## src/rtl/neck_judge_multi.sv

```systemverilog
// Welding neck detector: qualifies a derivative signature, opens the IGBT for a
// bounded cut window, then enforces a hold-off before re-arming.
module neck_judge_multi #(
  parameter int unsigned DW       = 13,
  parameter int unsigned TW       = 23,
  parameter int unsigned QUAL_N   = 1,
  parameter int unsigned CUT_MAX  = 100000,
  parameter int unsigned MIN_CUT  = 2000,
  parameter int unsigned HOLD_MAX = 5000000,
  parameter int unsigned CW       = 16
) (
  input  logic                 clk,
  input  logic                 rst_n,
  input  logic                 ctl_switch,
  input  logic                 en_judge,
  input  logic                 end_en,
  input  logic signed [DW-1:0] first_order_data,
  input  logic signed [DW-1:0] second_order_data,
  input  logic signed [DW-1:0] third_order_data,
  input  logic signed [DW-1:0] st_d1_min,
  input  logic signed [DW-1:0] st_d2_min,
  input  logic signed [DW-1:0] st_d3_lo,
  input  logic signed [DW-1:0] st_d3_hi,
  input  logic signed [DW-1:0] end_d1_min,
  input  logic signed [DW-1:0] end_d2_max,
  output logic                 power_switch,
  output logic [1:0]           state,
  output logic [CW-1:0]        neck_cnt,
  output logic                 end_pulse,
  output logic                 timeout_pulse
);

  localparam int unsigned QW = 4;

  // Elaboration-time guards: timers must never wrap, qualify count must fit.
  if (64'(CUT_MAX) >= (64'd1 << TW) || 64'(HOLD_MAX) >= (64'd1 << TW)) begin : g_bad_tw
    $error("TW too narrow for CUT_MAX/HOLD_MAX");
  end
  if (QUAL_N < 1 || QUAL_N > 15) begin : g_bad_qual
    $error("QUAL_N out of range 1..15");
  end
  if (MIN_CUT < 1 || MIN_CUT > CUT_MAX) begin : g_bad_min
    $error("MIN_CUT out of range 1..CUT_MAX");
  end

  typedef enum logic [1:0] {
    S_IDLE  = 2'b00,
    S_ARMED = 2'b01,
    S_CUT   = 2'b10,
    S_HOLD  = 2'b11
  } state_t;

  state_t         st;
  logic [TW-1:0]  cut_cnt;
  logic [TW-1:0]  hold_cnt;
  logic [QW-1:0]  qual_cnt;
  logic           start_c;
  logic           end_c;
  logic           early_c;

  assign start_c = (first_order_data  > st_d1_min) && (second_order_data > st_d2_min) &&
                   (third_order_data  > st_d3_lo)  && (third_order_data  < st_d3_hi);
  assign end_c   = (first_order_data  > end_d1_min) && (second_order_data < end_d2_max);
  assign early_c = end_en && en_judge && end_c && (cut_cnt >= TW'(MIN_CUT - 1));

  assign state = st;

  always_ff @(posedge clk or negedge rst_n) begin
    if (!rst_n) begin
      st            <= S_IDLE;
      power_switch  <= 1'b0;
      neck_cnt      <= '0;
      end_pulse     <= 1'b0;
      timeout_pulse <= 1'b0;
      cut_cnt       <= '0;
      hold_cnt      <= '0;
      qual_cnt      <= '0;
    end else begin
      end_pulse     <= 1'b0;
      timeout_pulse <= 1'b0;
      if (!ctl_switch) begin
        st           <= S_IDLE;
        power_switch <= 1'b0;
        cut_cnt      <= '0;
        hold_cnt     <= '0;
        qual_cnt     <= '0;
      end else begin
        unique case (st)
          S_IDLE: st <= S_ARMED;
          S_ARMED: begin
            if (en_judge) begin
              if (!start_c) begin
                qual_cnt <= '0;
              end else if (qual_cnt == QW'(QUAL_N - 1)) begin
                st           <= S_CUT;
                power_switch <= 1'b1;
                cut_cnt      <= '0;
                qual_cnt     <= '0;
                if (neck_cnt != {CW{1'b1}}) neck_cnt <= neck_cnt + CW'(1);
              end else begin
                qual_cnt <= qual_cnt + QW'(1);
              end
            end
          end
          S_CUT: begin
            cut_cnt <= cut_cnt + TW'(1);
            // An end signature wins over a coincident timeout.
            if (early_c || cut_cnt == TW'(CUT_MAX - 1)) begin
              st            <= S_HOLD;
              power_switch  <= 1'b0;
              hold_cnt      <= '0;
              end_pulse     <= early_c;
              timeout_pulse <= !early_c;
            end
          end
          S_HOLD: begin
            if (hold_cnt == TW'(HOLD_MAX - 1)) begin
              st       <= S_ARMED;
              hold_cnt <= '0;
              qual_cnt <= '0;
            end else begin
              hold_cnt <= hold_cnt + TW'(1);
            end
          end
          default: st <= S_IDLE;
        endcase
      end
    end
  end

endmodule

```

## config.mk

```make
export PLATFORM = ihp-sg13g2
export DESIGN_NAME = neck_judge_multi
export DESIGN_NICKNAME = d
export VERILOG_FILES = /design/src/rtl/neck_judge_multi.sv
export SDC_FILE = /design/constraint.sdc
export NUM_CORES = 1
export LEC_CHECK = 0
export BUFFER_PORTS_ARGS = -buffer_cell sg13g2_buf_4
export CAP_MARGIN = 20
export CELL_PAD_IN_SITES_DETAIL_PLACEMENT = 2
export CELL_PAD_IN_SITES_GLOBAL_PLACEMENT = 2
export CORE_AREA = 18 18 157 264
export DETAILED_ROUTE_END_ITERATION = 10
export DIE_AREA = 0 0 175 282
export GPL_ROUTABILITY_DRIVEN = 0
export PLACE_DENSITY = 0.83
export REMOVE_ABC_BUFFERS = 1
export SLEW_MARGIN = 20
export SYNTH_ARGS = -nofsm -noshare
export SYNTH_HDL_FRONTEND = slang
export SYNTH_SLANG_ARGS = --single-unit
```

## constraint.sdc

```tcl
create_clock -name clk -period 1.65 [get_ports clk]
set_clock_uncertainty 0.1 [all_clocks]
set_input_delay 0.0825 -clock clk [delete_from_list [all_inputs] [get_ports clk]]
set_output_delay 0.0825 -clock clk [all_outputs]
set_load 0.03 [all_outputs]
```

### Yosys cells after proc, flatten, opt, wreduce, memory -nomap -nowiden

Index checks and enable logic that the tools add are counted.

* output and inout bits: 21
* register bits after elaboration: 71
* logic and storage cells: 84
* input bits: 122

* reduce and logical (&&, ||, !) cells: 17
* order comparisons: 7
* multiplexer cells: 34
* $add $sub $neg: 4
* eq/ne operators: 14

Operator list (number)
* $mux 23: 7
* $pmux 23 s2: 2
* $gt 13x13->1: 4
* $add 23x1->23 const B: 2
* $lt 13x13->1: 2
* $eq 23x17->1 const B: 1
* $eq 23x23->1 const B: 1
* $ge 23x11->1 const B: 1
* $mux 4: 5
* $add 16x1->16 const B: 1
* $ne 16x16->1 const B: 1
* $ne 3x3->1 const B: 5
* $mux 2: 6
* $mux 1: 11
* $reduce_and 5->1: 2
* $ne 3x1->1 const B: 3
* $pmux 2 s4: 1
* $pmux 4 s2: 1
* $logic_and 1x1->1: 7
* $reduce_and 6->1: 1
* $add 4x1->4 const B: 1
* $eq 2x2->1 const B: 2
* $logic_not 4->1: 1
* $reduce_and 4->1: 1
* other kinds (7): 7

### Depth between registers and ports, before layout

Gate-level depths: netlist of the first run.

* depth after elaboration: 8
* gate-level depth with buffers: 13
* gate-level depth less buffers: 9

### Least setup slack after synthesis of the first run

Ideal clock, no wire load.

* path type: reg2reg
* from: reg neck_cnt[1]
* to: reg neck_cnt[12]
* path slack: -0.136 ns
* data required time: 1.419 ns
* cell stages (with the launch flop): 11
* library setup time: 0.131 ns
* data arrival time: 1.555 ns
* clock period less this slack: 1.786 ns
* buffers on the path: 1
* cells stage by stage: dfrbpq_1 -> and4_1 -> and2_1 -> and4_1 -> and3_1 -> buf_1 -> and2_1 -> a21oi_2 -> nand2_1 -> nor4_1 -> xor2_1

* word-level cells in the longest chain between the ends: 2
* elaborated cells on any way between the ends: 3
* those cells by class: 1 x add/sub; 1 x eq/ne; 1 x reduce/logical

RTL lines
* start, declared: line 28 `output logic [CW-1:0] neck_cnt,`
* start signal, assigned: line 99 `if (neck_cnt != {CW{1'b1}}) neck_cnt <= neck_cnt + CW'(1);`
* parallel branches: the longest is 2 deep, another holds $add 16x1->16

Several ways; the timed one is not identified.
A chain may end at the register's enable or synchronous reset.

### Worst setup path after layout of the first run

* from: reg cut_cnt[1]
* to: reg hold_cnt[15]

* word-level cells in the longest chain between the ends: 5
* elaborated cells on any way between the ends: 6
* those cells by class: 1 x order compare; 2 x eq/ne; 3 x reduce/logical

RTL lines
* start, declared: line 54 `logic [TW-1:0] cut_cnt;`
* start signal, assigned: line 106 `cut_cnt <= cut_cnt + TW'(1);`
* $ge 23x11->1: line 64 `assign early_c = end_en && en_judge && end_c && (cut_cnt >= TW'(MIN_CUT - 1));`
* $logic_and 1x1->1: line 64
* $logic_or 1x1->1 (*): line 108 `if (early_c || cut_cnt == TW'(CUT_MAX - 1)) begin`
* $ne 3x3->1 (no source line) (*)
* $reduce_and 2->1 (no source line) (*)
* end signal, assigned: line 122 `hold_cnt <= hold_cnt + TW'(1);`
* end, declared: line 55 `logic [TW-1:0] hold_cnt;`

Mark *: on every way between the ends. The rest lies on a longest branch, timed or not.

==> results of run 1 <==
==> flip-flops by register name (all words and copies together) (netlist names) <==
signal         cells
qual_cnt           4
hold_cnt          23
cut_cnt           23
neck_cnt          16
timeout_pulse      1
power_switch       1
state              2
end_pulse          1
==> critical path, stage by stage, from the launching register on <==
cell and delay (ns):
dfrbpq_2 0.20, and4_1 0.18, or3_1 0.11, a21oi_2 0.09, nor4_2 0.09, and3_1 0.13
nand3_1 0.13, o21ai_1 0.19, buf_8 0.15, buf_8 0.08, nand3_1 0.10, a21o_1 0.14
==> per-stage QoR <==
step | total power, W | area [sq um]
final | 0.00538 | 15700
after global routing | 0.00552 | 15700
after CTS | 0.00525 | 15000
after detailed placement | 0.00309 | 13900
after global placement | 0.00306 | 13900
after floorplan | 0.00266 | 10100
==> cell type report <==
class | instances | area share (%)
timing repair buffer | 419 | 29.0
inverter | 57 | 1.98
clock inverter | 7 | 0.243
sequential | 71 | 22.3
multi-input combinational | 605 | 41.6
clock buffer | 25 | 4.87
==> worst paths after layout <==
kind	from	endpoint	slack [ns]	cells after the start
worst max-delay path	cut_cnt[1]$_DFFE_PN0P_	hold_cnt[15]$_DFFE_PN0P_	-0.15	11
worst max register to register	cut_cnt[1]$_DFFE_PN0P_	hold_cnt[15]$_DFFE_PN0P_	-0.15	11
min in group asynchronous	rst_n	hold_cnt[15]$_DFFE_PN0P_	0.07	2
worst min register to register	neck_cnt[14]$_DFFE_PN0P_	neck_cnt[14]$_DFFE_PN0P_	0.21	1
max in group asynchronous	rst_n	neck_cnt[13]$_DFFE_PN0P_	0.92	3
worst min-delay path	en_judge	qual_cnt[2]$_DFFE_PN0P_	0.04	3
==> power breakdown <==
group | internal [W] | switching, W
logic | 0.000387 | 0.000407
registers | 0.00235 | 0.00000940
clock network | 0.00147 | 0.000757
total | 0.00421 | 0.00117
==> metal layers <==
layer	vias up	share of wire, %	global-route usage (%)
Metal2	3829	60	30.5
Metal3	292	34	12.1
Metal4	0	6.1	0.208
Metal5	-	0	0
Metal1	3597	-	-
==> cell usage in the layout, fill, tap and decap left out, types with 24 or more instances in the layout <==
cell type	Yosys	layout
o21ai_1	85	85
a21oi_1	27	24
buf_1	22	226
nand2b_1	50	50
buf_4	7	149
xnor2_1	25	25
nand3_1	34	34
nand4_1	29	29
buf_2	4	24
nor2b_1	32	29
dfrbpq_1	71	59
buf_8	11	33
nor2_1	34	32
xor2_1	28	28
nand2_1	70	62
inv_1	57	64
==> kinds of logic (layout without fill, tap and decap cells) <==
logic type	after synthesis	count (layout)	share of synthesized area, %
multiplexers	5	5	0.853
AND/OR/NAND/NOR	380	380	34.9
buffers and inverters	101	508	8.16
AO/OA/AOI/OAI	167	167	16.2
XOR/XNOR	53	53	7.23
flip-flops	71	71	32.7
==> what timing repair did <==
action                     in CTS  in global routing
hold endpoints to repair        1                  0
hold buffers                    1                  0
setup buffers                  24                 53
setup endpoints to repair      43                 69
pin swaps                      32                 82
gates resized for setup        27                 71
==> flow_metrics.py, run 1 <==
metrics = {
    "synthesis": {
        "syn_area_sq_um": 10600,
        "yosysTopAreaCellShare_pct": 32.7,
        "synthCells": 777,
        "avgSynthCellArea_sq_um": 13.7,
        "synth-seq-cells": 71,
        "synth_common_cells": "o21ai_1 (85), dfrbpq_1 (71), nand2_1 (70), inv_1 (57), nand2b_1 (50)",
        "synth_ff_type": "dfrbpq_1",
        "yosysTopAreaCell": "dfrbpq_1",
        "ys_seq_area_share_pct": 32.7,
        "yosys_warnings": 1,
        "synth_most_common_cell": "o21ai_1",
        "ys_types": 38,
        "netlist_top_cells_area": "dfrbpq_1 (33%), o21ai_1 (7.3%), nand2_1 (4.8%)",
    },
    "clock_tree": {
        "htree_num_levels": 4,
        "numClockSinks": 71,
        "clk_latency_ns": 0.30,
        "cts_tree": "done",
        "cts_inserted_buffers": 25,
        "root_buffer": "buf_8",
        "clkSlewWorstSetupHoldPaths_ns": 0.03,
        "clockBufferDepth": 3,
    },
    "detailed_routing": {
        "drc": 0,
        "vias": 7718,
        "wl_metal4_um": 2600,
        "viasPerCell": 6.52,
        "drt_iter0_drc": 465,
        "routedWlPerCell_um": 35.9,
        "wirelength_um": 42500,
        "wl_metal2_um": 25300,
        "first_pass_iters": 5,
        "dr_wl_metal3_um": 14600,
        "postRouteAntennaNets": 0,
    },
    "worst_setup_path": {
        "worst_setup_path_end_kind": "register",
        "cp-start-kind": "register",
        "worst-setup-path-type": "register to register",
        "worstPathMaxFanout": 6,
        "critical_path_required_ns": 1.73,
        "crit_arrival_ns": 1.89,
    },
    "sta": {
        "max_freq_ghz": 0.555,
        "slew_headroom_pct": 88.5,
        "rsz0062_at_grt": "true",
        "worst_slack_ns": -0.151,
        "tightest_slew_ns": 0.289,
        "fanout_violations": 0,
        "setup_tns_ns": -3.95,
        "setup_violations": 52,
        "slew_viol_final": 0,
        "fin_hold_ws_ns": 0.0439,
        "period_share_pct": 109,
        "finalHoldViolations": 0,
        "min_period_ns": 1.80,
    },
    "run_status": {
        "status": "complete, but fails checks",
        "violations": "negative setup slack",
    },
    "grt": {
        "grt_max_degree": 9,
        "grt_pass1_vias": 7474,
        "grt_overflow": 0,
        "antenna_found_initial": 0,
        "grt_usage_pct": 10.2,
        "grt_pass1_wl_um": 57100,
    },
    "finish": {
        "drive_gt1_share_pct": 25.1,
        "seq_area_sq_um": 3500,
        "syn_to_final_growth_pct": 47.6,
        "fillers": 2246,
        "final_cells": 1184,
        "nets": 1301,
        "postLayoutCoreUtil_pct": 46.8,
        "n_antenna_cell": 0,
        "multiInputGateArea_sq_um": 6530,
    },
    "die": {
        "core_area_sq_um": 33600,
        "tap-cell-count": 0,
        "die_h_um": 282,
        "io_pins": 143,
        "die_w_um": 175,
        "start_util_pct": 31.7,
        "row_count": 64,
        "dieArea_sq_um": 49400,
    },
    "place": {
        "dp_hpwl_um": 27400,
        "pre_cts_slack_ns": -0.295,
        "dp_cells": 1099,
        "port_buffers": 142,
    },
    "pwr": {
        "ir_worst_vdd_mv": 12.9,
        "power.density_nw_per_um2": 343,
        "p_leak_nw": 1200,
    },
    "hold_path": {
        "hp-class": "input port to register",
    },
    "run": {
        "maxCapViolations": 0,
    },
}
No activity file was read; power rests on OpenSTA's default activity.
==> run 2: changes to the inputs <==
Settings changed: MAX_ROUTING_LAYER set to Metal4.
==> run 2 against run 1 <==
- first-iteration DRC count increased by 42%
- sequential share of layout area increased by 0.31 points
- the run still ends with negative setup slack unresolved
- register-to-register slack worse by 0.07 ns
- worst hold slack better by 0.0032 ns
==> flow_metrics.py, run 2 (synthesis results as in run 1) <==
metrics = {
    "grt": {
        "antenna_found_initial": 0,
        "grt_overflow": 0,
        "grt_pass1_vias": 7510,
        "grt_pass1_wl_um": 57300,
        "grt_usage_pct": 14.1,
        "grt_max_degree": 9,
    },
    "worst_setup_path": {
        "crit_arrival_ns": 1.90,
        "cpMaxStageDelayCell": "nor4_1",
        "cp-start-kind": "register",
        "crit_chain": "nor4_1 -> nand4_1 -> a21oi_2 -> nor4_2 -> and3_1 -> nand3_1 -> o21ai_1 -> buf_4 -> buf_8 -> buf_1 -> a22oi_1",
        "path_depth": 11,
        "worst-setup-path-type": "register to register",
        "r2r_cells": 11,
        "worst_setup_path_end_kind": "register",
        "worstPathMaxFanout": 6,
        "worst-path-buf-inv": 3,
        "max_stage_delay_ns": 0.29,
        "path_delay_family": "simple AND/OR/NAND/NOR gates",
        "critical_path_required_ns": 1.68,
    },
    "clock_tree": {
        "cts_tree": "done",
        "root_buffer": "buf_8",
        "numClockSinks": 71,
        "clkSlewWorstSetupHoldPaths_ns": 0.03,
        "cts_inserted_buffers": 25,
        "clk_latency_ns": 0.30,
        "clockBufferDepth": 3,
        "htree_num_levels": 4,
    },
    "detailed_routing": {
        "wl_metal4_um": 2370,
        "drc": 0,
        "first_pass_iters": 5,
        "vias": 7704,
        "wl_metal2_um": 25200,
        "wirelength_um": 41800,
        "viasPerCell": 6.50,
        "dr_wl_metal3_um": 14200,
        "routedWlPerCell_um": 35.3,
        "drt_iter0_drc": 660,
        "postRouteAntennaNets": 0,
    },
    "place": {
        "dp_hpwl_um": 27400,
        "port_buffers": 142,
        "dpl_cell_area_sq_um": 13900,
    },
    "sta": {
        "max_freq_ghz": 0.534,
        "setup_violations": 66,
        "min_period_ns": 1.87,
        "finalHoldViolations": 0,
        "period_share_pct": 114,
        "slew_headroom_pct": 87.7,
        "fin_hold_ws_ns": 0.0471,
        "rsz0062_at_grt": "true",
        "slew_viol_final": 0,
        "worst_slack_ns": -0.223,
        "fanout_violations": 0,
        "tightest_slew_ns": 0.307,
    },
    "finish": {
        "drive_gt1_share_pct": 23.5,
        "mostFrequentLayoutCell": "buf_1",
        "nets": 1302,
        "multiInputGateArea_sq_um": 6460,
        "fillers": 2272,
        "top_regs": "cut_cnt: 23 flops, hold_cnt: 23 flops, neck_cnt: 16 flops",
        "seq_area_sq_um": 3500,
        "mostFrequentLayoutCells": "buf_1 (235), buf_4 (151), o21ai_1 (85)",
        "syn_to_final_growth_pct": 45.6,
        "n_antenna_cell": 0,
        "final_cell_area_sq_um": 15500,
    },
    "pwr": {
        "power.density_nw_per_um2": 348,
        "ir_worst_vdd_mv": 11.4,
        "p_leak_nw": 1210,
    },
    "hold_path": {
        "hp-class": "input port to register",
        "hold_depth": 3,
    },
    "run": {
        "maxCapViolations": 0,
    },
    "die": {
        "io_pins": 143,
        "start_util_pct": 31.7,
        "core_area_sq_um": 33600,
        "row_count": 64,
        "die_w_um": 175,
        "die_h_um": 282,
        "tap-cell-count": 0,
        "dieArea_sq_um": 49400,
    },
    "run_status": {
        "violations": "negative setup slack",
        "status": "complete, but fails checks",
    },
}
## run 2: final cells by class
class	instances	share of cell area [%]
clock buffers	25	4.93
clock inverters	7	0.246
inverters	57	2.00
multi-input cells	605	41.7
flip-flops and latches	71	22.6
repair buffers	420	28.5
## run 2: final timing paths
kind | start | end | slack (ns)
min reg2reg | neck_cnt[4]$_DFFE_PN0P_ | neck_cnt[4]$_DFFE_PN0P_ | 0.20
min in group asynchronous | rst_n | hold_cnt[15]$_DFFE_PN0P_ | 0.07
max in group asynchronous | rst_n | neck_cnt[8]$_DFFE_PN0P_ | 0.94
max reg2reg | cut_cnt[19]$_DFFE_PN0P_ | power_switch$_DFFE_PN0P_ | -0.22
min | en_judge | qual_cnt[2]$_DFFE_PN0P_ | 0.05
max | cut_cnt[19]$_DFFE_PN0P_ | power_switch$_DFFE_PN0P_ | -0.22
## run 2: worst min-delay path, cell delays in order
cell and delay (ns):
buf_4 0.09, and2_1 0.15, a221oi_1 0.09
## run 2: what timing repair did
action,4_1_cts,5_1_grt
gates resized for setup,27,47
setup buffers,24,48
hold buffers,1,0
hold endpoints to repair,1,0
pin swaps,32,45
cloned,0,0
setup endpoints to repair,43,69
## run 2: metrics by stage
step / setup WS (ns) / setup TNS [ns] / power [W] / util (%) / std cells
after global placement: -0.244 / -9.89 / 0.00306 / 41.4 / 1099
after detailed placement: -0.295 / -12.92 / 0.00309 / 41.4 / 1099
after floorplan: -0.413 / -12.07 / 0.00266 / - / 733
after global routing: -0.320 / -12.22 / 0.00552 / 46.1 / 1185
final: -0.223 / -5.19 / 0.00539 / 46.1 / 1185
after CTS: -0.106 / -2.28 / 0.00525 / 44.7 / 1156
## run 2: routing by layer
layer / vias up / part of all wire (%) / track usage (%)
Metal5: - / 0 / -
Metal4: 0 / 5.7 / 0.208
Metal2: 3775 / 60 / 30.5
Metal3: 317 / 34 / 12.1
Metal1: 3612 / - / -
## run 2: power by group
group	switching, W	internal (W)	total, W
Clock	0.000761	0.00147	0.00223
Sequential	0.0000147	0.00235	0.00237
Combinational	0.000410	0.000386	0.000796
Total	0.00119	0.00421	0.00539
==> run 3: changes to the inputs <==
Settings changed: CTS_BUF_LIST set to sg13g2_buf_4 sg13g2_buf_8 sg13g2_buf_16, RECOVER_POWER set to 50.
==> run 3 against run 2 <==
- the flow still finishes with violations (negative setup slack)
- setup slack got worse by 0.017 ns
- critical path type unchanged
- total power barely moved
- clock-buffer cell count is the same
- first-iteration DRC count fell by 6.8%
- sequential cell count stayed put
- wire length is 0.11% lower
==> flow_metrics.py, run 3 (synthesis results as in run 1) <==
metrics = {
    "grt": {
        "grt_max_degree": 9,
        "grt_pass1_vias": 7510,
        "grt_usage_pct": 14.1,
        "antenna_found_initial": 0,
        "grt_pass1_wl_um": 57300,
        "grt_overflow": 0,
    },
    "worst_setup_path": {
        "worstPathMaxFanout": 6,
        "r2r_cells": 11,
        "worst_setup_path_end_kind": "register",
        "crit_arrival_ns": 1.92,
        "worst-setup-path-type": "register to register",
        "cp-start-kind": "register",
        "critical_path_required_ns": 1.68,
    },
    "pwr": {
        "power_w": 0.00539,
        "clockPowerShare_pct": 41.4,
        "power.density_nw_per_um2": 348,
        "swShare_pct": 21.9,
        "p_sw_w": 0.00118,
        "ir_worst_vdd_mv": 11.4,
        "comb_power_share_pct": 14.8,
        "p_leak_nw": 1210,
        "seq_power_share_pct": 43.9,
        "internal_power_w": 0.00421,
    },
    "place": {
        "pre_cts_slack_ns": -0.295,
        "dp_hpwl_um": 27400,
        "port_buffers": 142,
    },
    "run": {
        "maxCapViolations": 0,
    },
    "sta": {
        "setup_tns_ns": -5.39,
        "tightest_slew_ns": 0.309,
        "slew_viol_final": 0,
        "fanout_violations": 0,
        "min_period_ns": 1.89,
        "setup_violations": 68,
        "worst_slack_ns": -0.241,
        "max_freq_ghz": 0.529,
        "slew_headroom_pct": 87.7,
        "finalHoldViolations": 0,
        "period_share_pct": 115,
        "rsz0062_at_grt": "true",
    },
    "finish": {
        "mostFrequentLayoutCells": "buf_1 (237), buf_4 (150), o21ai_1 (85)",
        "n_antenna_cell": 0,
        "syn_to_final_growth_pct": 45.5,
        "mostFrequentLayoutCell": "buf_1",
        "drive_gt1_share_pct": 23.4,
        "nets": 1302,
        "top_regs": "cut_cnt: 23 flops, hold_cnt: 23 flops, neck_cnt: 16 flops",
        "fillers": 2274,
    },
    "run_status": {
        "status": "complete, but fails checks",
        "violations": "negative setup slack",
    },
    "clock_tree": {
        "clockBufferDepth": 3,
        "root_buffer": "buf_8",
        "clk_latency_ns": 0.30,
        "clkSlewWorstSetupHoldPaths_ns": 0.03,
        "cts_inserted_buffers": 25,
        "htree_num_levels": 4,
        "numClockSinks": 71,
        "cts_tree": "done",
    },
    "detailed_routing": {
        "drc": 0,
        "wl_metal4_um": 2520,
        "first_pass_iters": 5,
        "routedWlPerCell_um": 35.2,
        "postRouteAntennaNets": 0,
        "vias": 7701,
        "drt_iter0_drc": 615,
        "dr_wl_metal3_um": 14200,
        "top_layer": "Metal4",
        "wl_metal2_um": 25000,
        "viasPerCell": 6.50,
        "wirelength_um": 41700,
    },
    "die": {
        "die_h_um": 282,
        "die_w_um": 175,
        "core_area_sq_um": 33600,
        "tap-cell-count": 0,
        "dieArea_sq_um": 49400,
        "row_count": 64,
        "io_pins": 143,
        "start_util_pct": 31.7,
    },
    "hold_path": {
        "hold_depth": 3,
        "hp-class": "input port to register",
    },
}
## run 3: metrics by stage
step / cells / area, sq um / hold slack, ns / util (%)
after floorplan: 733 / 10100 / 0.0795 / -
after global placement: 1099 / 13900 / 0.182 / 41.4
after detailed placement: 1099 / 13900 / 0.186 / 41.4
after CTS: 1156 / 15000 / 0.0329 / 44.7
after global routing: 1185 / 15500 / 0.0485 / 46.1
final: 1185 / 15500 / 0.0522 / 46.1
## run 3: final cells by class
| type | instances | area (sq um) | area share, % |
|---|---|---|---|
| Clock buffer | 25 | 764 | 4.94 |
| Sequential cell | 71 | 3500 | 22.6 |
| Multi-Input combinational cell | 605 | 6460 | 41.7 |
| Inverter | 57 | 310 | 2.01 |
| Timing Repair Buffer | 420 | 4400 | 28.4 |
| Clock inverter | 7 | 38.1 | 0.246 |
## run 3: timing repair
action | CTS | global route
gates resized for setup | 27 | 47
endpoints found under the setup margin | 43 | 69
pin swaps | 32 | 45
endpoints found under the hold margin | 1 | 0
hold buffers | 1 | 0
setup buffers | 24 | 48
## run 3: per-layer routing
layer / up-vias / track usage (%)
Metal1: 3615 / -
Metal2: 3759 / 30.5
Metal3: 327 / 12.1
Metal4: 0 / 0.208
Metal5: - / -
## run 3: final timing paths
check	from	endpoint	slack, ns
setup / recovery	cut_cnt[19]$_DFFE_PN0P_	power_switch$_DFFE_PN0P_	-0.24
hold / removal	en_judge	qual_cnt[2]$_DFFE_PN0P_	0.05
setup reg to reg	cut_cnt[19]$_DFFE_PN0P_	power_switch$_DFFE_PN0P_	-0.24
hold reg to reg	neck_cnt[4]$_DFFE_PN0P_	neck_cnt[4]$_DFFE_PN0P_	0.20
max in group asynchronous	rst_n	neck_cnt[8]$_DFFE_PN0P_	0.86
min in group asynchronous	rst_n	cut_cnt[17]$_DFFE_PN0P_	0.19
## run 3: power groups by stage
stage / Sequential [W] / Combinational [W] / Clock (W)
6_report: 0.00237 / 0.000795 / 0.00223
3_5_place_dp: 0.00238 / 0.000712 / 0
4_1_cts: 0.00236 / 0.000730 / 0.00216
3_3_place_gp: 0.00237 / 0.000688 / 0
2_1_floorplan: 0.00240 / 0.000257 / 0
5_1_grt: 0.00236 / 0.000852 / 0.00230
## run 3: critical path, cell delays in order, from the launching register on
cell and delay (ns):
dfrbpq_1 0.18, nor4_1 0.30, nand4_1 0.24, a21oi_2 0.14, nor4_2 0.05, and3_1 0.08
nand3_1 0.06, o21ai_1 0.11, buf_4 0.14, buf_8 0.09, buf_1 0.11, a22oi_1 0.13
